File: config.mk
export PLATFORM = ihp-sg13g2
export DESIGN_NAME = sub_bytes_scheduler_flat
export DESIGN_NICKNAME = d
export VERILOG_FILES = /design/src/rtl/sub_bytes_scheduler_if.sv /design/src/rtl/sub_bytes_scheduler.sv /design/src/flat_wrapper.sv
export SDC_FILE = /design/constraint.sdc
export NUM_CORES = 1
export LEC_CHECK = 0
export BUFFER_PORTS_ARGS = -buffer_cell sg13g2_buf_2
export CORE_ASPECT_RATIO = 2
export CORE_MARGIN = 20
export CORE_UTILIZATION = 50
export DETAILED_ROUTE_END_ITERATION = 8
export PLACE_DENSITY = 0.9
export SETUP_SLACK_MARGIN = 0.3
export SYNTH_ARGS = -nofsm -noshare
export SYNTH_HDL_FRONTEND = slang
export SYNTH_SLANG_ARGS = --single-unit
File: constraint.sdc
create_clock -name clk -period 18.7 [get_ports clk]
set_input_delay 3.74 -clock clk [delete_from_list [all_inputs] [get_ports clk]]
set_output_delay 3.74 -clock clk [all_outputs]
set_load 0.02 [all_outputs]
File: src/rtl/sub_bytes_scheduler_if.sv
// rtl/sub_bytes_scheduler_if.sv - request/response and shared S-box bundle for sub_bytes_scheduler
// master = requesters plus S-box unit side, slave = scheduler side.
interface sub_bytes_scheduler_if #(
    parameter int NUM_COLS = 4
);
    logic                    st_valid;
    logic                    st_ready;
    logic [32*NUM_COLS-1:0]  st_data;
    logic                    st_out_valid;
    logic [32*NUM_COLS-1:0]  st_out_data;
    logic                    key_valid;
    logic                    key_ready;
    logic [31:0]             key_word;
    logic                    key_out_valid;
    logic [31:0]             key_out_word;
    logic [31:0]             sb_in;
    logic [31:0]             sb_out;

    modport master (
        output st_valid, st_data, key_valid, key_word, sb_out,
        input  st_ready, st_out_valid, st_out_data,
        input  key_ready, key_out_valid, key_out_word, sb_in
    );

    modport slave (
        input  st_valid, st_data, key_valid, key_word, sb_out,
        output st_ready, st_out_valid, st_out_data,
        output key_ready, key_out_valid, key_out_word, sb_in
    );
endinterface

File: src/rtl/sub_bytes_scheduler.sv
// rtl/sub_bytes_scheduler.sv - time-shares one column S-box between state rounds and key expansion
// State ops take one column per cycle; key ops take a single cycle; ties resolved round-robin.
module sub_bytes_scheduler #(
    parameter int NUM_COLS     = 4,
    parameter bit KEY_PRIORITY = 1'b0
) (
    input  logic                    clk,
    input  logic                    rst,
    sub_bytes_scheduler_if.slave    bus
);
    localparam int CW = (NUM_COLS > 1) ? $clog2(NUM_COLS) : 1;

    typedef enum logic [1:0] {
        IDLE  = 2'd0,
        S_RUN = 2'd1,
        K_RUN = 2'd2
    } state_t;

    state_t                     state_q;
    logic [CW-1:0]              col_cnt_q;
    logic [CW-1:0]              col_cnt_d;
    logic                       rr_k_q;
    logic [NUM_COLS-1:0][31:0]  st_cap_q;
    logic [NUM_COLS-1:0][31:0]  st_res_q;
    logic [31:0]                key_cap_q;
    logic [31:0]                key_res_q;
    logic                       st_ov_q;
    logic                       key_ov_q;

    logic idle;
    logic grant_k;
    logic st_fire;
    logic key_fire;
    logic col_last;

    // Readys depend only on the current requests so a requester sees its grant in the same cycle.
    always_comb begin
        idle          = (state_q == IDLE);
        grant_k       = KEY_PRIORITY | rr_k_q;
        bus.key_ready = idle & (~bus.st_valid | grant_k);
        bus.st_ready  = idle & (~bus.key_valid | ~grant_k);
        st_fire       = bus.st_valid & bus.st_ready;
        key_fire      = bus.key_valid & bus.key_ready;
        col_last      = (col_cnt_q == CW'(NUM_COLS - 1));
        col_cnt_d     = col_cnt_q + 1'b1;
        bus.sb_in     = 32'h0;
        case (state_q)
            S_RUN:   bus.sb_in = st_cap_q[col_cnt_q];
            K_RUN:   bus.sb_in = key_cap_q;
            default: bus.sb_in = 32'h0;
        endcase
    end

    always_ff @(posedge clk or posedge rst) begin
        if (rst) begin
            state_q   <= IDLE;
            col_cnt_q <= '0;
            rr_k_q    <= 1'b0;
            st_cap_q  <= '0;
            st_res_q  <= '0;
            key_cap_q <= 32'h0;
            key_res_q <= 32'h0;
            st_ov_q   <= 1'b0;
            key_ov_q  <= 1'b0;
        end else begin
            st_ov_q  <= 1'b0;
            key_ov_q <= 1'b0;
            case (state_q)
                IDLE: begin
                    if (st_fire) begin
                        st_cap_q  <= bus.st_data;
                        col_cnt_q <= '0;
                        rr_k_q    <= 1'b1;
                        state_q   <= S_RUN;
                    end else if (key_fire) begin
                        key_cap_q <= bus.key_word;
                        rr_k_q    <= 1'b0;
                        state_q   <= K_RUN;
                    end
                end
                S_RUN: begin
                    st_res_q[col_cnt_q] <= bus.sb_out;
                    if (col_last) begin
                        col_cnt_q <= '0;
                        st_ov_q   <= 1'b1;
                        state_q   <= IDLE;
                    end else begin
                        col_cnt_q <= col_cnt_d;
                    end
                end
                K_RUN: begin
                    key_res_q <= bus.sb_out;
                    key_ov_q  <= 1'b1;
                    state_q   <= IDLE;
                end
                default: state_q <= IDLE;
            endcase
        end
    end

    assign bus.st_out_valid  = st_ov_q;
    assign bus.st_out_data   = st_res_q;
    assign bus.key_out_valid = key_ov_q;
    assign bus.key_out_word  = key_res_q;
endmodule
File: src/flat_wrapper.sv
// flat-port wrapper written by rule: the top's interface ports become plain ports
module sub_bytes_scheduler_flat 
#(
    parameter int NUM_COLS     = 4,
    parameter bit KEY_PRIORITY = 1'b0
)
  (clk, rst, bus_st_valid, bus_st_data, bus_key_valid, bus_key_word, bus_sb_out, bus_st_ready, bus_st_out_valid, bus_st_out_data, bus_key_ready, bus_key_out_valid, bus_key_out_word, bus_sb_in);
  sub_bytes_scheduler_if #(.NUM_COLS(NUM_COLS)) bus_i ();
  input  logic clk;
  input  logic rst;
  input wire logic [$bits(bus_i.st_valid)-1:0] bus_st_valid;
  input wire logic [$bits(bus_i.st_data)-1:0] bus_st_data;
  input wire logic [$bits(bus_i.key_valid)-1:0] bus_key_valid;
  input wire logic [$bits(bus_i.key_word)-1:0] bus_key_word;
  input wire logic [$bits(bus_i.sb_out)-1:0] bus_sb_out;
  output wire logic [$bits(bus_i.st_ready)-1:0] bus_st_ready;
  output wire logic [$bits(bus_i.st_out_valid)-1:0] bus_st_out_valid;
  output wire logic [$bits(bus_i.st_out_data)-1:0] bus_st_out_data;
  output wire logic [$bits(bus_i.key_ready)-1:0] bus_key_ready;
  output wire logic [$bits(bus_i.key_out_valid)-1:0] bus_key_out_valid;
  output wire logic [$bits(bus_i.key_out_word)-1:0] bus_key_out_word;
  output wire logic [$bits(bus_i.sb_in)-1:0] bus_sb_in;
  assign bus_i.st_valid = bus_st_valid;
  assign bus_i.st_data = bus_st_data;
  assign bus_i.key_valid = bus_key_valid;
  assign bus_i.key_word = bus_key_word;
  assign bus_i.sb_out = bus_sb_out;
  assign bus_st_ready = bus_i.st_ready;
  assign bus_st_out_valid = bus_i.st_out_valid;
  assign bus_st_out_data = bus_i.st_out_data;
  assign bus_key_ready = bus_i.key_ready;
  assign bus_key_out_valid = bus_i.key_out_valid;
  assign bus_key_out_word = bus_i.key_out_word;
  assign bus_sb_in = bus_i.sb_in;
  sub_bytes_scheduler #(.NUM_COLS(NUM_COLS), .KEY_PRIORITY(KEY_PRIORITY)) u_core (.clk(clk), .rst(rst), .bus(bus_i));
endmodule
==> results of run 1 <==
==> layer usage <==
layer / vias up / wire, um / global-route usage [%]
Metal2: 4209 / 29920 / 26.19
Metal1: 4315 / - / -
Metal4: 0 / 712 / 0.08116
Metal3: 131 / 24290 / 15.54
Metal5: - / 0 / 0
==> synth_stat cells (2+ instances only) <==
master,instances
nor2b_1,5
nand3b_1,3
buf_8,17
nand3_1,2
buf_2,15
buf_16,7
buf_4,9
mux4_1,32
buf_1,6
a21o_1,2
mux2_1,321
inv_1,34
a22oi_1,32
dfrbpq_1,327
==> metrics by stage <==
step / setup WS, ns / instance area (um^2) / power [uW] / hold WS (ns)
2_1_floorplan: 9.242 / 24880 / 2186 / 0.2985
3_3_place_gp: 10.89 / 28270 / 2435 / 0.3075
3_5_place_dp: 10.87 / 28270 / 2470 / 0.3085
4_1_cts: 10.87 / 30860 / 3135 / 0.3159
5_1_grt: 10.84 / 30860 / 3233 / 0.3202
6_report: 10.86 / 30860 / 3125 / 0.3140
==> sequential cells by signal (all words and copies together) (netlist names) <==
name,cells
u_core.bus.st_out_data,128
u_core.bus.st_out_valid,1
u_core.bus.key_out_valid,1
u_core.state_q,2
u_core.col_cnt_q,2
u_core.grant_k,1
u_core.bus.key_out_word,32
u_core.st_cap_q,128
u_core.key_cap_q,32
==> report_power, final <==
part	switching (uW)	internal, uW	total (uW)
Combinational	429	479	908
Clock	209	443	653
Sequential	132	1430	1560
Total	770	2350	3130
==> cell usage in the layout, fill, tap and decap left out, types with 2 or more instances in the layout <==
cell / count
mux2_1: 321
nand3b_1: 3
buf_2: 391
buf_1: 120
buf_16: 57
a21o_1: 2
dfrbpq_1: 327
nand3_1: 2
inv_1: 35
nor2b_1: 5
mux4_1: 32
a22oi_1: 32
==> layout make-up <==
cell class              instances  area [um^2]
flip-flops and latches        327        16020
clock buffers                  57         2586
repair buffers                511         4418
multi-input cells             409         7651
fillers                      1969        17940
inverters                      34        185.1
clock inverters                 1        5.443
==> worst max-delay path, stage by stage <==
cell and delay [ns]:
buf_2 0.06, nand2_1 0.10, and2_1 0.10, buf_2 0.09
==> path summary, 6_finish.rpt <==
path / slack (ns) / start / to
max in group asynchronous: 13.52 / rst / u_core.key_cap_q[25]
max: 10.86 / bus_key_valid / bus_st_ready
max reg2reg: 16.55 / u_core.col_cnt_q[0] / u_core.bus.st_out_data[3]
min in group asynchronous: 3.91 / rst / u_core.key_cap_q[6]
min reg2reg: 0.31 / u_core.bus.st_out_data[112] / u_core.bus.st_out_data[112]
min: 0.31 / u_core.bus.st_out_data[112] / u_core.bus.st_out_data[112]
==> logic make-up (layout without fill, tap and decap cells) <==
group | after synthesis | after routing
AOI/OAI and AO/OA | 36 | 36
DFF | 327 | 327
and+or+nand+nor | 20 | 20
muxes | 353 | 353
buffers and inverters | 88 | 603
==> results.md, run 1 <==
* DP HPWL at 42.66 mm
* Main synth FF type: dfrbpq_1
* Antenna violations before repair at 0
* Mapped Area at 24880 um^2
* Synth area leader: dfrbpq_1
* Post-Syn Instances at 824
* XOR/XNOR Fraction of Synth Area at 0%
* Power Dens Cells at 101.3 nW/um^2
* All-Layer GR Usage at 10.17%
* Die Wd at 197.8 um
* Hold Path Depth at 1
* Setup bufs post-CTS at 0
* I/O pin total at 392
* Final setup violation count at 0
* Post-synthesis simple-gate area fraction at 0.8677%
* Placed cell count at 1281
* Clock latency on the worst-skew pair at 0.27 ns
* Final period util at 41.92%
* TritonCTS clock tree: built
* Worst reg-to-reg path cell count at 8
* CP arrival at 4.10 ns
* YS warnings at 1
* DRT Pass-1 Iters at 4
* Area growth, synth to finish at 24.03%
* Hold Path Class: register to register
* Post-synthesis mux area share at 28.31%
* Max_slew headroom at 80.40%
* WL/cell at 41.02 um
* LEAKAGE at 1.437 uW
* Tap cells at 0
* Final hold viol count at 0
* Crit path time final at 7.838 ns
* Routed via count at 8655
* DRC violation total after the first TritonRoute iteration at 505
* Total CTS buffers at 50
* Critical path type: primary input to primary output
* Register bit total from synthesis at 327
* Starting density of the core at 50.99%
* Share of cells above drive strength 1 at 33.83%
* DRT Wirelength at 54.92 mm
* Largest net degree at the start of global routing at 9
* Clk sink count at 327
* Worst clock skew at 0.007703 ns
* H-tree depth at 3
* Core ar. at 48800 um^2
* Max-fanout violation count at 0
* Largest vdd supply drop at 0.001058 V
* Max Freq at 127.6 MHz
* Net Count, Synth at 1020
* Syn_area_per_cell at 30.20 um^2
* Remaining antenna violation count at 0
* Final Util at 63.25%
* Grt ovf at 0
* Number of diodes at 0
* Critical path fanouts, max at 4
* Vias per cell at 6.464
* Final Max Slew Viols at 0
* Nets at 1529
* Global placement routability congestion at 0.6067
* Final std cells w/o fill at 1339
* Vias in the first global route at 9442
* # hold bufs at CTS at 0
* Cts repair resizes at 0
* Post-synth top area share at 64.38%
* CP Data Required Time at 14.96 ns
* # port buffers at 391
* CP startpoint kind: primary input
* First-pass GRT wire length at 79.93 mm
* FP Rows at 82
* Worst-path clk slew at 0.02 ns
* Die Area at 70300 um^2
* Die H at 355.5 um
* DR DRC count at 0
* Outcome: finished, final reports clean
* RSZ-0062 raised after global routing: false
* Post-synthesis sequential area ratio at 64.38%
* Largest family of logic cells by synthesized area: multiplexers
* CP Capture Type: primary output
* Synth area leaders: dfrbpq_1 (64%), mux2_1 (23%), mux4_1 (4.9%)
* MaxCap Viol Count at 0
* Unique masters post-synth at 26
* Root buffer cell: buf_16
* Worst-Margin Slew at 0.4915 ns
* Post-synthesis compound-gate area fraction at 1.570%
* Max Root-Sink Buffers at 3
* Setup_tns at 0 ns
Note: power is estimated with default switching activity, not from simulation.
==> inputs of run 2 (changes only) <==
==> constraint.sdc (replaced) <==
create_clock -name clk -period 7.4 [get_ports clk]
set_input_delay 1.48 -clock clk [delete_from_list [all_inputs] [get_ports clk]]
set_output_delay 1.48 -clock clk [all_outputs]
set_load 0.02 [all_outputs]
==> results.md, run 2 (synthesized netlist as in run 1, its figures left out) <==
* DR DRC count at 0
* Worst-path cell chain: buf_1, buf_1, buf_1, mux4_1, a22oi_1, inv_1, buf_2
* Critical path fanouts, max at 8
* DRT Wirelength at 55.92 mm
* Remaining antenna violation count at 0
* Worst setup margin at 3.792 ns
* DP HPWL at 43.05 mm
* Total CTS buffers at 50
* CP max stage delay at 0.44 ns
* Critical path type: register to primary output
* Global placement routability congestion at 0.6015
* Nets at 1523
* Max Root-Sink Buffers at 3
* Worst clock skew at 0.006439 ns
* Routed via count at 8847
* Area growth, synth to finish at 23.86%
* Critical Path Slowest Stage Cell: buf_1
* Largest net degree at the start of global routing at 9
* Worst-Margin Slew at 0.4358 ns
* Core ar. at 48800 um^2
* Setup bufs post-CTS at 0
* Final instance area at 30820 um^2
* Commonest non-fill, non-tap cells in the layout: buf_2 (391), dfrbpq_1 (327), mux2_1 (321), buf_1 (114), buf_16 (57)
* Number of diodes at 0
* Root buffer cell: buf_16
* H-tree depth at 3
* Final setup violation count at 0
* RSZ-0062 raised after global routing: false
* Starting density of the core at 50.99%
* # port buffers at 391
* TritonCTS clock tree: built
* Die Area at 70300 um^2
* Outcome: finished, final reports clean
* Worst-path clk slew at 0.02 ns
* Clk sink count at 327
* Setup WS pre-CTS at 4.083 ns
* Post-route total power at 7894 uW
* Metal3 WL post-DR at 23.91 mm
* MaxCap Viol Count at 0
* DRT Pass-1 Iters at 4
* # hold bufs at CTS at 0
* Vias in the first global route at 9402
* Final hold viol count at 0
* Share of cells above drive strength 1 at 34.06%
* DRC violation total after the first TritonRoute iteration at 557
* All-Layer GR Usage at 10.38%
* Die Wd at 197.8 um
* WL/cell at 41.95 um
* Power Dens Cells at 256.1 nW/um^2
* Clock latency on the worst-skew pair at 0.28 ns
* CP Capture Type: primary output
* Final Max Slew Viols at 0
* Commonest non-fill, non-tap cell in the layout: buf_2
* Largest vdd supply drop at 0.002509 V
* FP Rows at 82
* Antenna violations before repair at 0
* I/O pin total at 392
* First-pass GRT wire length at 81.07 mm
* CP arrival at 2.13 ns
* Cts repair resizes at 0
* Post-DP Area at 28230 um^2
* WL Metal4 at 1.386 mm
* Max Freq at 277.2 MHz
* Setup_tns at 0 ns
* LEAKAGE at 1.439 uW
* Metal2 WL at 30.62 mm
* CP startpoint kind: register
* Grt ovf at 0
* Vias per cell at 6.637
* Die H at 355.5 um
* Max-fanout violation count at 0
* CP Data Required Time at 5.92 ns
* Final period util at 48.75%
* Max_slew headroom at 82.62%
* Crit path time final at 3.608 ns
* Hold Path Class: register to register
* Tap cells at 0
* Most used cell, CP: buf_1
[run 2: cell types whose count changed in the layout (fill, tap and decap cells not counted), sizes merged]
cell	change
buf	-6
[run 2: power breakdown]
part	internal, uW	total (uW)	switching [uW]
sequential	3620	3970	352
clock	1120	1640	524
combinational	1210	2280	1070
total	5950	7890	1950
[run 2: per-stage QoR]
stage / util (%) / std cells / hold slack, ns
2_1_floorplan: - / 824 / 0.2985
3_3_place_gp: 57.85 / 1275 / 0.3079
3_5_place_dp: 57.85 / 1275 / 0.3085
4_1_cts: 63.16 / 1333 / 0.3160
5_1_grt: 63.16 / 1333 / 0.3199
6_report: 63.16 / 1333 / 0.3136
[run 2: layout make-up]
cell class,count,area [um^2]
clock buffer,57,2586
clock inverter,1,5.443
fill,1996,17980
inverter,34,186.9
multi-input combinational,409,7651
sequential,327,16020
timing repair buffer,505,4375
[run 2: final timing paths]
path                                            startpoint                    endpoint  slack, ns  depth (start not counted)
worst max-delay path                   u_core.col_cnt_q[0]                bus_sb_in[7]       3.79                          7
max in group asynchronous                              rst          u_core.st_cap_q[3]       4.64                          7
min in group asynchronous                              rst  u_core.bus.st_out_data[83]       1.50                          2
worst min-delay path            u_core.bus.st_out_data[24]  u_core.bus.st_out_data[24]       0.31                          1
worst min register to register  u_core.bus.st_out_data[24]  u_core.bus.st_out_data[24]       0.31                          1
worst max register to register           u_core.state_q[1]         u_core.st_cap_q[60]       5.37                          8
[run 2: worst max-delay path: cells and delay by family, from the launching register on]
kind	cells	cell delay [ns]
AO/OA/AOI/OAI	1	0.10
buffers and inverters	5	1.20
flip-flops	1	0.23
multiplexers	1	0.33
[run 2: layer usage]
layer	part of all wire [%]	GRT usage (%)
Metal3	43	15.33
Metal5	0	0
Metal4	2.5	0.1686
Metal2	55	27.31
==> inputs of run 3 (changes only) <==
--- a/config.mk
+++ b/config.mk
@@ -8,7 +8,7 @@
 export BUFFER_PORTS_ARGS = -buffer_cell sg13g2_buf_2
 export CORE_ASPECT_RATIO = 2
 export CORE_MARGIN = 20
-export CORE_UTILIZATION = 50
+export CORE_UTILIZATION = 48
 export DETAILED_ROUTE_END_ITERATION = 8
 export PLACE_DENSITY = 0.9
 export SETUP_SLACK_MARGIN = 0.3
==> constraint.sdc (replaced) <==
create_clock -name clk -period 3.3 [get_ports clk]
set_input_delay 0.66 -clock clk [delete_from_list [all_inputs] [get_ports clk]]
set_output_delay 0.66 -clock clk [all_outputs]
set_load 0.02 [all_outputs]
==> results.md, run 3 (synthesized netlist as in run 1, its figures left out) <==
* DRT Pass-1 Iters at 4
* Final setup violation count at 0
* Global placement routability congestion at 0.5961
* Max-fanout violation count at 0
* DRT Wirelength at 55.50 mm
* Total CTS buffers at 50
* Setup bufs post-CTS at 0
* Worst clock skew at 0.01017 ns
* # hold bufs at CTS at 0
* Critical path type: register to primary output
* TritonCTS clock tree: built
* Routed via count at 8791
* Worst-Margin Slew at 0.4663 ns
* Critical path origin: u_core.col_cnt_q[0]
* Tap cells at 0
* Kind of cell adding the most delay to the critical path: buffers and inverters
* Vias in the first global route at 9541
* Max_slew headroom at 81.40%
* Die Area at 72760 um^2
* RSZ-0062 raised after global routing: false
* Final period util at 72.87%
* Die H at 362 um
* Vias per cell at 6.556
* Most used cell, CP: buf_2
* I/O pin total at 392
* # port buffers at 391
* Hold Path Class: register to register
* Core ar. at 51060 um^2
* All-Layer GR Usage at 9.927%
* Clk sink count at 327
* LEAKAGE at 1.568 uW
* DR DRC count at 0
* Remaining antenna violation count at 0
* First-pass GRT wire length at 80.68 mm
* Largest vdd supply drop at 0.006369 V
* CP startpoint kind: register
* FP Rows at 84
* WL/cell at 41.39 um
* Metal3 WL post-DR at 24.90 mm
* Nets at 1531
* Root buffer cell: buf_16
* CP Buf/Inv Count at 4
* Worst setup margin at 0.8954 ns
* Clock latency on the worst-skew pair at 0.28 ns
* Worst-path cell chain: buf_1, buf_2, mux4_1, a22oi_1, inv_1, buf_2
* Starting density of the core at 48.74%
* Cts repair resizes at 0
* Hold Crit Start: u_core.bus.st_out_data[29]
* Worst-path clk slew at 0.02 ns
* Final hold viol count at 0
* Antenna violations before repair at 0
* Commonest non-fill, non-tap cell in the layout: buf_2
* Max Root-Sink Buffers at 3
* Metal2 WL at 29.58 mm
* Max Freq at 415.9 MHz
* Largest net degree at the start of global routing at 9
* Area growth, synth to finish at 24.17%
* Final Max Slew Viols at 0
* DRC violation total after the first TritonRoute iteration at 448
* Die Wd at 201 um
* Grt ovf at 0
* CP max stage delay at 0.31 ns
* WL Metal4 at 1.023 mm
* Reg2reg start: u_core.col_cnt_q[0]
* Number of diodes at 0
* Outcome: finished, final reports clean
* Critical Path Slowest Stage Cell: dfrbpq_1
* DP HPWL at 42.76 mm
* Final Util at 60.52%
* Setup WS pre-CTS at 1.135 ns
* CP arrival at 1.74 ns
* MaxCap Viol Count at 0
* Share of cells above drive strength 1 at 34.45%
* Crit path time final at 2.405 ns
* Power Dens Cells at 573.3 nW/um^2
* CP Capture Type: primary output
* Setup_tns at 0 ns
* H-tree depth at 3
* CP Data Required Time at 2.64 ns
* Commonest non-fill, non-tap cells in the layout: buf_2 (399), dfrbpq_1 (327), mux2_1 (321), buf_1 (114), buf_16 (57)
* Critical path fanouts, max at 8
* Post-route total power at 17720 uW
==> run 3: routing by layer <==
layer	track usage (%)	part of all wire (%)
Metal2	25.17	53
Metal3	15.38	45
Metal4	0	1.8
Metal5	0	0
==> run 3: final timing paths <==
kind,endpoint,slack (ns),cells after the start
hold reg to reg,u_core.bus.st_out_data[29],0.31,1
setup / recovery,bus_sb_in[3],0.90,6
min in group asynchronous,u_core.state_q[1],0.86,3
setup reg to reg,u_core.bus.st_out_data[109],1.30,6
hold / removal,u_core.bus.st_out_data[29],0.31,1
max in group asynchronous,u_core.st_cap_q[124],1.68,6
==> run 3: cell type report <==
type	count	area [um^2]
clock buffers	57	2586
inverters	34	190.5
clock inverters	1	5.443
multi-input cells	409	7651
repair buffers	513	4447
flip-flops and latches	327	16020
fillers	2187	20160
==> run 3: power by group <==
part	switching (uW)	internal, uW	total [uW]
clock	1170	2510	3680
combinational	2420	2720	5140
sequential	776	8120	8890
==> run 3: metrics by stage <==
stage / std cells / hold slack [ns] / area, um^2
global route: 1341 / 0.3207 / 30900
floorplan: 824 / 0.2985 / 24890
finish: 1341 / 0.3131 / 30900
global placement: 1283 / 0.3073 / 28310
detailed placement: 1283 / 0.3085 / 28310
CTS: 1341 / 0.3160 / 30900
